**src/rtl/axi_ic_pkg.sv**
```systemverilog
// rtl/axi_ic_pkg.sv - shared AXI interconnect types: W-channel FSM states and order-entry width helpers
package axi_ic_pkg;

    typedef enum logic {
        W_IDLE  = 1'b0,
        W_BURST = 1'b1
    } w_state_t;

    // Index width for a population of n, never narrower than one bit.
    function automatic int idx_w(input int n);
        return (n > 1) ? $clog2(n) : 1;
    endfunction

    // Order entry packing is {master, slave, len}, master in the MSBs.
    function automatic int entry_w(input int m, input int s, input int len_w);
        return idx_w(m) + idx_w(s) + len_w;
    endfunction

    function automatic int entry_slave_lsb(input int len_w);
        return len_w;
    endfunction

    function automatic int entry_master_lsb(input int s, input int len_w);
        return idx_w(s) + len_w;
    endfunction

endpackage

```
**src/rtl/fifo.sv**
```systemverilog
// rtl/fifo.sv - synchronous FIFO with registered full flag, pushes while full are dropped
module fifo #(
    parameter int DATA_WIDTH = 8,
    parameter int DEPTH      = 4
) (
    input  logic                  clk,
    input  logic                  clr,
    input  logic                  push,
    input  logic                  pop,
    input  logic [DATA_WIDTH-1:0] wdata,
    output logic [DATA_WIDTH-1:0] rdata,
    output logic                  empty,
    output logic                  full
);

    localparam int AW = $clog2(DEPTH);
    localparam int CW = AW + 1;

    logic [DATA_WIDTH-1:0] mem [DEPTH];
    logic [AW-1:0]         wr_ptr;
    logic [AW-1:0]         rd_ptr;
    logic [CW-1:0]         count;
    logic [CW-1:0]         count_next;
    logic                  wr_en;
    logic                  rd_en;

    assign wr_en = push & ~full;
    assign rd_en = pop & ~empty;
    assign empty = (count == '0);
    assign rdata = mem[rd_ptr];

    // Occupancy after this cycle's accepted push/pop; simultaneous ones cancel.
    always_comb begin
        count_next = count;
        if (wr_en && !rd_en) begin
            count_next = count + CW'(1);
        end else if (rd_en && !wr_en) begin
            count_next = count - CW'(1);
        end
    end

    // Pointers wrap naturally since DEPTH is a power of two; full tracks the new count.
    always_ff @(posedge clk or posedge clr) begin
        if (clr) begin
            wr_ptr <= '0;
            rd_ptr <= '0;
            count  <= '0;
            full   <= 1'b0;
        end else begin
            if (wr_en) begin
                wr_ptr <= wr_ptr + AW'(1);
            end
            if (rd_en) begin
                rd_ptr <= rd_ptr + AW'(1);
            end
            count <= count_next;
            full  <= (count_next == CW'(DEPTH));
        end
    end

    // Storage has no reset; validity is governed by count.
    always_ff @(posedge clk) begin
        if (wr_en) begin
            mem[wr_ptr] <= wdata;
        end
    end

endmodule

```
**src/rtl/write_data_arbiter.sv**
```systemverilog
// rtl/write_data_arbiter.sv - in-order W channel scheduler; optional length check under W_LEN_CHECK_EN
module write_data_arbiter
    import axi_ic_pkg::*;
#(
    parameter int M         = 2,
    parameter int S         = 2,
    parameter int DEPTH     = 4,
    parameter int LEN_WIDTH = 8
) (
    input  logic                  clk,
    input  logic                  clr,
    input  logic                  aw_push,
    input  logic [idx_w(M)-1:0]   aw_master,
    input  logic [idx_w(S)-1:0]   aw_slave,
    input  logic [LEN_WIDTH-1:0]  aw_len,
    output logic                  aw_full,
    input  logic [M-1:0]          W_valid_f,
    input  logic [M-1:0]          W_last_f,
    output logic [M-1:0]          W_ready_f,
    output logic [M-1:0]          W_grant_f,
    output logic [S-1:0]          W_slave_valid_f,
    output logic [S-1:0]          W_slave_last_f,
    input  logic [S-1:0]          W_slave_ready_f,
    output logic [idx_w(M)-1:0]   W_master_sel,
    output logic                  err
);

    localparam int MW = idx_w(M);
    localparam int SW = idx_w(S);
    localparam int EW = entry_w(M, S, LEN_WIDTH);
    localparam int SL = entry_slave_lsb(LEN_WIDTH);
    localparam int ML = entry_master_lsb(S, LEN_WIDTH);

    w_state_t       state;
    w_state_t       state_next;
    logic [MW-1:0]  cur_master;
    logic [SW-1:0]  cur_slave;
    logic [EW-1:0]  q_wdata;
    logic [EW-1:0]  q_rdata;
    logic           q_empty;
    logic           q_pop;
    logic           beat;
    logic           fwd_last;
    logic           burst_done;
    logic           len_err;
    logic [MW-1:0]  hd_master;
    logic [SW-1:0]  hd_slave;

    assign q_wdata   = {aw_master, aw_slave, aw_len};
    assign hd_master = q_rdata[ML +: MW];
    assign hd_slave  = q_rdata[SL +: SW];

`ifdef W_LEN_CHECK_EN
    logic [LEN_WIDTH-1:0] cur_len;
    logic [LEN_WIDTH:0]   beat_cnt;
    logic                 at_len;

    assign at_len = (beat_cnt == {1'b0, cur_len});
`else
    logic unused_len;

    assign unused_len = ^q_rdata[LEN_WIDTH-1:0];
`endif

    fifo #(
        .DATA_WIDTH (EW),
        .DEPTH      (DEPTH)
    ) u_order_q (
        .clk   (clk),
        .clr   (clr),
        .push  (aw_push),
        .pop   (q_pop),
        .wdata (q_wdata),
        .rdata (q_rdata),
        .empty (q_empty),
        .full  (aw_full)
    );

    // Next state plus handshake routing for the single master->slave pair owning W.
    always_comb begin
        state_next      = state;
        q_pop           = 1'b0;
        W_ready_f       = '0;
        W_grant_f       = '0;
        W_slave_valid_f = '0;
        W_slave_last_f  = '0;
        W_master_sel    = '0;
        beat            = 1'b0;
        fwd_last        = 1'b0;
        burst_done      = 1'b0;
        len_err         = 1'b0;
        case (state)
            W_IDLE: begin
                if (!q_empty) begin
                    q_pop      = 1'b1;
                    state_next = W_BURST;
                end
            end
            W_BURST: begin
                W_grant_f[cur_master]       = 1'b1;
                W_master_sel                = cur_master;
                fwd_last                    = W_last_f[cur_master];
                W_slave_valid_f[cur_slave]  = W_valid_f[cur_master];
                W_ready_f[cur_master]       = W_slave_ready_f[cur_slave];
                beat = W_valid_f[cur_master] & W_slave_ready_f[cur_slave];
`ifdef W_LEN_CHECK_EN
                // The expected final beat is always marked last to the slave.
                W_slave_last_f[cur_slave] = fwd_last | at_len;
                burst_done = beat & (fwd_last | at_len);
                len_err    = beat & (fwd_last ^ at_len);
`else
                W_slave_last_f[cur_slave] = fwd_last;
                burst_done = beat & fwd_last;
`endif
                if (burst_done) begin
                    state_next = W_IDLE;
                end
            end
            default: begin
                state_next = W_IDLE;
            end
        endcase
    end

    // FSM state register.
    always_ff @(posedge clk or posedge clr) begin
        if (clr) begin
            state <= W_IDLE;
        end else begin
            state <= state_next;
        end
    end

    // Capture the head entry as the burst owner when it is popped.
    always_ff @(posedge clk or posedge clr) begin
        if (clr) begin
            cur_master <= '0;
            cur_slave  <= '0;
        end else if (q_pop) begin
            cur_master <= hd_master;
            cur_slave  <= hd_slave;
        end
    end

`ifdef W_LEN_CHECK_EN
    // Beat index within the burst, restarted on every new grant.
    always_ff @(posedge clk or posedge clr) begin
        if (clr) begin
            cur_len  <= '0;
            beat_cnt <= '0;
        end else if (q_pop) begin
            cur_len  <= q_rdata[LEN_WIDTH-1:0];
            beat_cnt <= '0;
        end else if (beat) begin
            beat_cnt <= beat_cnt + 1'b1;
        end
    end

    // One-cycle error pulse on a last/length disagreement.
    always_ff @(posedge clk or posedge clr) begin
        if (clr) begin
            err <= 1'b0;
        end else begin
            err <= len_err;
        end
    end
`else
    assign err = len_err;
`endif

endmodule

```
**config.mk**
```make
export PLATFORM = asap7
export DESIGN_NAME = write_data_arbiter
export DESIGN_NICKNAME = d
export VERILOG_FILES = /design/src/rtl/axi_ic_pkg.sv /design/src/rtl/fifo.sv /design/src/rtl/write_data_arbiter.sv
export SDC_FILE = /design/constraint.sdc
export NUM_CORES = 1
export LEC_CHECK = 0
export BUFFER_PORTS_ARGS = -buffer_cell BUFx4_ASAP7_75t_R
export CORE_MARGIN = 2
export CORE_UTILIZATION = 28
export CORNER = BC
export CTS_CLUSTER_SIZE = 25
export DETAILED_ROUTE_END_ITERATION = 7
export HOLD_SLACK_MARGIN = 15.0
export PLACE_DENSITY = 0.61
export SLEW_MARGIN = 20
export SYNTH_ARGS = -nofsm -noshare
export SYNTH_HDL_FRONTEND = slang
export SYNTH_SLANG_ARGS = --single-unit
```
**constraint.sdc**
```tcl
# times in ps, capacitances in fF
create_clock -name clk -period 180 [get_ports clk]
set_input_delay 36 -clock clk [delete_from_list [all_inputs] [get_ports clk]]
set_output_delay 36 -clock clk [all_outputs]
set_load 10 [all_outputs]
```
==> results.toml, run 1 <==
[outcome]
status = "finished with violations"
violations = "setup timing"

[global_route]
grt_pass1_wl_microns = 482
track_usage = 0.0272
use_m3 = 0.0498
grt-ovfl-total = 0
grt_start_max_net_pins = 12
m2_usage = 0.0642
grt_pass1_vias = 1028
use_m4 = 0.0131
grt.busiest_layer = "M2"

[synth]
ys_seq_area_frac = 0.411
yosys.area.top_type_share = 0.263
synth_area_leaders = "DFFASRHQNx1, DFFHQNx1, AO21x1, AND2x2, XNOR2x2"
synthMostInstantiatedCell = "INVx1"
avgSynthCellArea_sq_um = 0.131
ys_top_cells_by_count = "INVx1, AO21x1, AND2x2, DFFASRHQNx1, NAND2x1"
synth_warnings = 1
synth_seq_cells = 19
yosys.cell_types.count = 26
async_flop_share = 0.579
syn-cell-area_sq_um = 15.8
yosysTopAreaCell = "DFFASRHQNx1"
synthFlopType = "DFFASRHQNx1"
netlist_instances = 121

[layout]
fill_cells = 263
fin_area_sq_um = 20.6
area_growth_syn_to_layout_pct = 30.4
nets = 176
n_antenna_cell = 0
drive_gt1_frac = 0.436

[sta]
layout_worst_path_cycle_share = 1.08
finClkSkew_ps = 2.65
setup_violations = 6
slew_headroom = 0.789
setup_ws_ps = -14.5
hold_viol = 0
fmax_mhz = 5140
drv_slew = 0
period_minus_slack_ps = 195
worst-slew-pin-transition_ps = 67.5
rsz0062_at_grt = "true"

[power]
peakVddDrop_uv = 8280
p_clk_frac = 0.059
cellLeakagePower_nw = 12.0
power.net_switching_mw = 0.511
p_int_mw = 0.719
power.total_mw = 1.23
swShare = 0.416
powerDensity_nw_per_um2 = 59600
combPwrFrac = 0.629
p_seq_frac = 0.312

[floorplanning]
die_area_sq_um = 133
die_w_microns = 11.5
rows = 27
core_sq_um = 54.3
ioPinCount = 30
fp.dieH_microns = 11.5
start_util = 0.291

[worst_hold_path]
hold_path.class = "primary input to async pin"

[clocking]
numClockSinks = 19
htree_levels = 1
cts_tree = "done"
clk_path_buf_depth = 2
clkSlewWorstSetupHoldPaths_ps = 24
numCtsBuffers = 3
root_buffer = "BUFx2"
worstSkewPairLatency_ps = 34

[route]
dr.first_iter.drc_count = 16
via_count = 1065
firstDrtPassIters = 3
vias_per_cell = 5.07
wl_per_cell_microns = 1.37
routed_wirelength_microns = 287
drc_errors = 0
final_antenna_net_count = 0

[place]
dp_hpwl_microns = 230
port_buffers = 20
place_area_sq_um = 19.5
place_congestion = 0.486

[worst_setup_path]
slowest_stage = "DFFASRHQNx1"
crit_chain = "AND2x2 > AO21x1 > AND2x2 > BUFx6f"
crit_arrival_ps = 159
slowest_delay_ps = 51
crit_fanout = 4
start_kind = "flip-flop"
required_ps = 144
worst_setup_path_end_kind = "output port"
crit_top_cell = "AND2x2"
worstSetupPathType = "flip-flop to output port"

[flow_run]
drv_cap = 0
-- what timing repair did --
| action | CTS | global route |
|---|---|---|
| hold buffers | 0 | 0 |
| setup buffers | 4 | 1 |
| gates resized for setup | 15 | 4 |
| pin swaps | 5 | 3 |
| hold endpoints to repair | 0 | 0 |
| endpoints found under the setup margin | 9 | 9 |
-- routing by layer --
layer,routed length [microns],vias up
M6,0,0
M2,131,579
M1,-,445
M5,5,0
M3,133,35
M4,16,6
M7,0,-
-- placed cells by master (no fill, tap or decap), types with 2 or more instances in the layout --
cell and n:
XNOR2x2 5, INVx1 15, BUFx3 8, OA21x2 6
DFFASRHQNx1 11, NAND2x1 9, TIEHIx1 11, AND2x2 10
OA211x2 4, OAI21x1 4, OR3x1 3, BUFx6f 8
AND3x1 6, DFFHQNx1 8, AND4x2 2, BUFx4 11
NOR2x1 7, AO21x1 12, BUFx2 3, OR3x4 3
-- power groups by stage --
stage          sequential (mW)  combinational (mW)  clock [mW]
6_report                 0.384               0.774      0.0725
3_3_place_gp             0.390               0.699           0
2_1_floorplan            0.366               0.630           0
5_1_grt                  0.392               0.805      0.0790
3_5_place_dp             0.392               0.705           0
4_1_cts                  0.385               0.754      0.0744
-- worst max-delay path: cells and delay by family (launching register included) --
kind                   cells  cell delay, ps
AND/OR/NAND/NOR            2              38
buffers and inverters      1              16
AO/OA/AOI/OAI              1              19
flip-flops                 1              51
-- cells by family (layout without fill, tap and decap cells) --
group	after synthesis	after routing	synth area share
simple gates	44	44	0.259
compound gates	28	28	0.179
buf+inv	22	47	0.0856
flops	19	19	0.411
xor+xnor	6	6	0.0608
other cells	2	12	0.00552
-- registers in the layout, summed over array words and instances, names as in the netlist --
signal            cells
u_order_q.mem         8
state                 1
u_order_q.wr_ptr      2
u_order_q.full        1
u_order_q.rd_ptr      2
u_order_q.count       3
cur_master            1
cur_slave             1
-- worst paths after layout --
kind                                          start                   to  slack, ps  depth (start not counted)
worst min-delay path                            clr           cur_master         18                          2
worst min register to register  u_order_q.mem[3][9]  u_order_q.mem[3][9]         46                          2
worst max-delay path                     cur_master    W_slave_last_f[1]        -15                          4
min in group clk                          aw_master  u_order_q.mem[1][9]         21                          2
worst max register to register       u_order_q.full   u_order_q.count[2]         18                          4
max in group asynchronous                       clr  u_order_q.wr_ptr[1]        148                          2
-- area by class of cell --
| class | instances | area [sq um] | area share |
|---|---|---|---|
| multi-input combinational | 78 | 8.00 | 0.388 |
| timing repair buffer | 28 | 3.11 | 0.150 |
| inverter | 15 | 0.671 | 0.0325 |
| tie | 12 | 0.525 | 0.0254 |
| clock buffer | 3 | 0.219 | 0.0106 |
| sequential | 19 | 6.50 | 0.315 |
| clock inverter | 1 | 0.0437 | 0.00212 |
| tap | 54 | 1.57 | 0.0763 |
-- through the flow --
step / std cells / hold slack (ps) / setup WS, ps / utilization / setup TNS, ps
6_report: 210 / 18.3 / -14.5 / 0.380 / -70.4
5_1_grt: 210 / 17.7 / -20.6 / 0.380 / -108
4_1_cts: 209 / 18.4 / -14.3 / 0.375 / -76.1
3_5_place_dp: 201 / 45.3 / 16.9 / 0.358 / 0
3_3_place_gp: 201 / 45.3 / 17.5 / 0.358 / 0
2_1_floorplan: 131 / 35.6 / 12.4 / - / 0
Note: power is estimated with default switching activity, not from simulation.
==> run 2, diff against run 1 <==
Settings changed: ABC_AREA set to 1.
==> run 2 against run 1 <==
  * The run still ends with setup timing unresolved
  * Maximum frequency shrank 1.8%
  * Register-to-register slack worse by 11 ps
  * Cell count grew 3.3%
  * Clock-buffer cell count grew 1
  * Total power up 3.7%
  * Worst hold slack worse by 0.83 ps
  * Largest power group unchanged
  * Flip-flop and latch count did not move
  * Critical path type unchanged
==> results.toml, run 2 <==
[global_route]
grt_pass1_wl_microns = 483
grt-ovfl-total = 0
grt_pass1_vias = 1032
grt_start_max_net_pins = 12
track_usage = 0.0271

[route]
final_antenna_net_count = 0
firstDrtPassIters = 2
dr.first_iter.drc_count = 1
wl_per_cell_microns = 1.31
drc_errors = 0
vias_per_cell = 5.07
routed_wirelength_microns = 284
via_count = 1101

[outcome]
violations = "setup timing"
status = "finished with violations"

[layout]
fill_cells = 276
nets = 183
mostFrequentLayoutCell = "INVx1"
final_cell_mix = "INVx1, AO21x1, DFFASRHQNx1, TIEHIx1, BUFx4"
top_regs = "u_order_q.mem x8, u_order_q.count x3"
largest_register_ffs = 8
drive_gt1_frac = 0.374
area_growth_syn_to_layout_pct = 31.5
largest_register = "u_order_q.mem"
n_antenna_cell = 0

[clocking]
clk_path_buf_depth = 2
holdBufCountCts = 0
clkSlewWorstSetupHoldPaths_ps = 25
numCtsBuffers = 3
cts_tree = "done"
numClockSinks = 19
htree_levels = 1
worstSkewPairLatency_ps = 34
root_buffer = "BUFx2"

[synth]
synthMostInstantiatedCell = "INVx1"
ys_top_cells_by_count = "INVx1, AO21x1, DFFASRHQNx1, NOR2x1"
async_flop_share = 0.579
yosysTopAreaCell = "DFFASRHQNx1"
avgSynthCellArea_sq_um = 0.132
synth_warnings = 1
yosys.area.top_type_share = 0.252
yosys.cell_types.count = 24
netlist_instances = 125
ys_seq_area_frac = 0.394
synth_seq_cells = 19
synthFlopType = "DFFASRHQNx1"
syn-cell-area_sq_um = 16.5
synth_area_leaders = "DFFASRHQNx1, DFFHQNx1, AO21x1, NOR2x1, INVx1"

[power]
powerDensity_nw_per_um2 = 58700
cellLeakagePower_nw = 12.1
peakVddDrop_uv = 7650

[sta]
hold_viol = 0
slew_headroom = 0.796
fmax_mhz = 5050
final.setup.tns_ps = -102
rsz0062_at_grt = "true"
worst-slew-pin-transition_ps = 65.2
layout_worst_path_cycle_share = 1.10
period_minus_slack_ps = 198
setup_violations = 6
drv_slew = 0
finClkSkew_ps = 3.32
setup_ws_ps = -18.2

[place]
pre_cts_ws_ps = 9.44
place_congestion = 0.484
dp_hpwl_microns = 247
port_buffers = 20

[floorplanning]
start_util = 0.298
die_area_sq_um = 136
core_sq_um = 55.5
fp.dieH_microns = 11.7
ioPinCount = 30
rows = 27
die_w_microns = 11.7

[worst_setup_path]
required_ps = 144
crit_arrival_ps = 162
crit_fanout = 4
start_kind = "flip-flop"
worst_setup_path_end_kind = "output port"
worstSetupPathType = "flip-flop to output port"

[flow_run]
drv_cap = 0

[worst_hold_path]
hold_path.class = "primary input to async pin"
==> run 2: cell families (layout without fill, tap and decap cells) <==
group	count (synthesis)	after routing	synth area share
flops	19	19	0.394
xor+xnor	4	4	0.0388
buf+inv	26	54	0.0909
other cells	2	12	0.00530
compound gates	26	26	0.162
simple gates	48	48	0.309
==> run 2: final timing paths <==
kind	slack, ps	depth (start not counted)	to	startpoint
hold / removal	18	2	cur_slave	clr
setup / recovery	-18	4	W_slave_last_f[1]	cur_master
min in group clk	21	2	u_order_q.mem[1][9]	aw_master
hold reg to reg	45	2	u_order_q.mem[0][8]	u_order_q.mem[0][8]
max in group asynchronous	149	2	u_order_q.count[2]	clr
setup reg to reg	7	8	u_order_q.full	u_order_q.count[1]
==> run 2: what timing repair did <==
action | CTS | global route
pin swaps | 4 | 3
setup buffers | 1 | 3
setup endpoints to repair | 9 | 10
resized for setup | 16 | 4
==> run 2: area by class of cell <==
class	count	area, sq um	area share
multi-input combinational	78	8.49	0.391
clock buffer	4	0.452	0.0208
tie	12	0.525	0.0242
timing repair buffer	30	3.28	0.151
tap	54	1.57	0.0725
sequential	19	6.50	0.299
inverter	20	0.904	0.0416
==> run 2: through the flow <==
stage	instances	utilization	total power, mW	area (sq um)	hold WS [ps]
detailed placement	209	0.369	1.12	20.5	44.2
floorplan	135	-	1.01	17.0	35.6
global placement	209	0.369	1.11	20.5	44.7
global route	217	0.391	1.32	21.7	17.1
CTS	214	0.385	1.26	21.3	18.3
finish	217	0.391	1.28	21.7	17.5
==> run 2: report_power, final <==
part / switching, mW / total [mW] / internal [mW]
clock: 0.0499 / 0.110 / 0.0600
combinational: 0.429 / 0.782 / 0.353
sequential: 0.0923 / 0.383 / 0.291
total: 0.572 / 1.28 / 0.703
==> run 2: routing by layer <==
metal,routed length (microns),up-vias,global-route usage
M1,-,455,-
M5,10,0,0.0103
M4,18,9,0.00969
M6,0,0,0
M7,0,-,0
M2,132,600,0.0644
M3,122,37,0.0483
==> run 2: worst max-delay path, stage by stage (launching register included) <==
cell and delay (ps):
DFFASRHQNx1 54, AND2x2 21, AO21x1 20, AND3x1 15, BUFx6f 16
==> run 3, diff against run 2 <==
Settings changed: CTS_BUF_LIST set to BUFx4_ASAP7_75t_R BUFx8_ASAP7_75t_R.
==> run 3 against run 2 <==
  * The flow still finishes with violations (setup timing)
  * Clock-buffer cell count is 1 lower
  * Global-route usage hardly changed
  * Combinational power is 2.7% lower
  * Highest routed layer unchanged
  * Non-clock buffer count is 2 lower
  * Sequential share of layout area is 0.49 points higher
  * Cell count is 0.92% lower
  * Final area is 1.6% lower
  * Core utilization is 0.63 points lower
  * Via count is 1.7% lower
  * First-iteration DRC count grew to 8.0 times the previous value
  * Register-to-register slack hardly changed
==> results.toml, run 3 (same netlist as run 2, synthesis figures left out) <==
[global_route]
track_usage = 0.0270
grt_pass1_wl_microns = 480
grt_start_max_net_pins = 12
grt_pass1_vias = 1036
grt-ovfl-total = 0

[worst_setup_path]
worst_r2r_path_depth = 8
slowest_stage = "DFFASRHQNx1"
slowest_delay_ps = 52
worstSetupPathType = "flip-flop to output port"
required_ps = 144
start_kind = "flip-flop"
crit_fanout = 4
worst_setup_path_end_kind = "output port"
r2r-start = "u_order_q.count[1]"
r2r_slack_ps = 7
rr_endpoint = "u_order_q.full"
crit_chain = "AND2x2 > AO21x1 > AND3x1 > BUFx6f"
crit_arrival_ps = 165

[layout]
final_cell_mix = "INVx1, BUFx4"
area_growth_syn_to_layout_pct = 29.4
top_regs = "u_order_q.mem x8, u_order_q.count x3"
nets = 181
drive_gt1_frac = 0.360
fin_area_sq_um = 21.4
mostFrequentLayoutCell = "INVx1"
n_antenna_cell = 0
largest_register_ffs = 8
largest_register = "u_order_q.mem"

[power]
peakVddDrop_uv = 7860
powerDensity_nw_per_um2 = 58100
cellLeakagePower_nw = 11.8

[route]
drc_errors = 0
firstDrtPassIters = 2
final_antenna_net_count = 0
via_count = 1082
dr.first_iter.drc_count = 8
vias_per_cell = 5.03
routed_wirelength_microns = 283
wl_per_cell_microns = 1.32

[clocking]
numCtsBuffers = 3
clkSlewWorstSetupHoldPaths_ps = 17
clk_path_buf_depth = 2
htree_levels = 1
root_buffer = "BUFx4"
holdBufCountCts = 0
cts_tree = "done"
worstSkewPairLatency_ps = 39
numClockSinks = 19

[sta]
final.setup.tns_ps = -123
worst-slew-pin-transition_ps = 65.1
finClkSkew_ps = 2.19
slew_headroom = 0.796
setup_ws_ps = -20.6
fmax_mhz = 4980
period_minus_slack_ps = 201
hold_viol = 0
rsz0062_at_grt = "true"
layout_worst_path_cycle_share = 1.11
drv_slew = 0
hold_ws_ps = 15.0
setup_violations = 8

[flow_run]
drv_cap = 0

[place]
dp_hpwl_microns = 247
place_congestion = 0.484
place_area_sq_um = 20.5
port_buffers = 20

[worst_hold_path]
hold_path.class = "primary input to async pin"

[outcome]
status = "finished with violations"
violations = "setup timing"

[floorplanning]
ioPinCount = 30
die_w_microns = 11.7
start_util = 0.298
die_area_sq_um = 136
core_sq_um = 55.5
rows = 27
fp.dieH_microns = 11.7
-- run 3: worst max path at each step --
stage                  startpoint            endpoint
2_1_floorplan          cur_master        W_ready_f[0]
3_5_place_dp   u_order_q.count[1]      u_order_q.full
6_report               cur_master   W_slave_last_f[1]
5_1_grt                cur_master   W_slave_last_f[0]
3_3_place_gp            cur_slave        W_ready_f[1]
4_1_cts                cur_master  W_slave_valid_f[1]
-- run 3: routing by layer --
| layer | vias to the layer above | routed length (microns) | global-route usage |
|---|---|---|---|
| M1 | 451 | - | - |
| M2 | 579 | 132 | 0.0637 |
| M3 | 43 | 121 | 0.0483 |
| M4 | 9 | 18 | 0.00910 |
| M5 | 0 | 10 | 0.0112 |
| M6 | 0 | 0 | 0 |
| M7 | - | 0 | 0 |
-- run 3: worst max-delay path, delay by kind of cell, from the launching register on --
family / cells / cell delay [ps]
flops: 1 / 52
simple gates: 2 / 36
compound gates: 1 / 20
buf+inv: 1 / 17
-- run 3: cell type report --
cell class / instances / area (sq um)
clock buffer: 3 / 0.306
timing repair buffer: 28 / 3.08
tap: 54 / 1.57
sequential: 19 / 6.50
inverter: 20 / 0.904
clock inverter: 1 / 0.0583
tie: 12 / 0.525
fill: 284 / 34.1
multi-input combinational: 78 / 8.43
-- run 3: timing repair --
action                                  CTS  global route
endpoints found under the setup margin    9             9
pin swaps                                 4             2
gates resized for setup                  17             1
setup buffers                             2             0
hold endpoints to repair                  0             0
-- run 3: per-stage QoR --
step	utilization	power [mW]	instances	worst slack, ps
after floorplan	-	1.01	135	1.54
after CTS	0.385	1.25	215	-22.6
after global routing	0.385	1.29	215	-25.3
after detailed placement	0.369	1.12	209	9.44
after global placement	0.369	1.11	209	11.9
final	0.385	1.24	215	-20.6
-- run 3: power breakdown --
part           switching (mW)  internal (mW)  leakage (nW)  total [mW]
combinational           0.421          0.341          8.99       0.761
clock                  0.0501         0.0419         0.261      0.0920
sequential             0.0959          0.292          2.51       0.388
total                   0.567          0.674          11.8        1.24
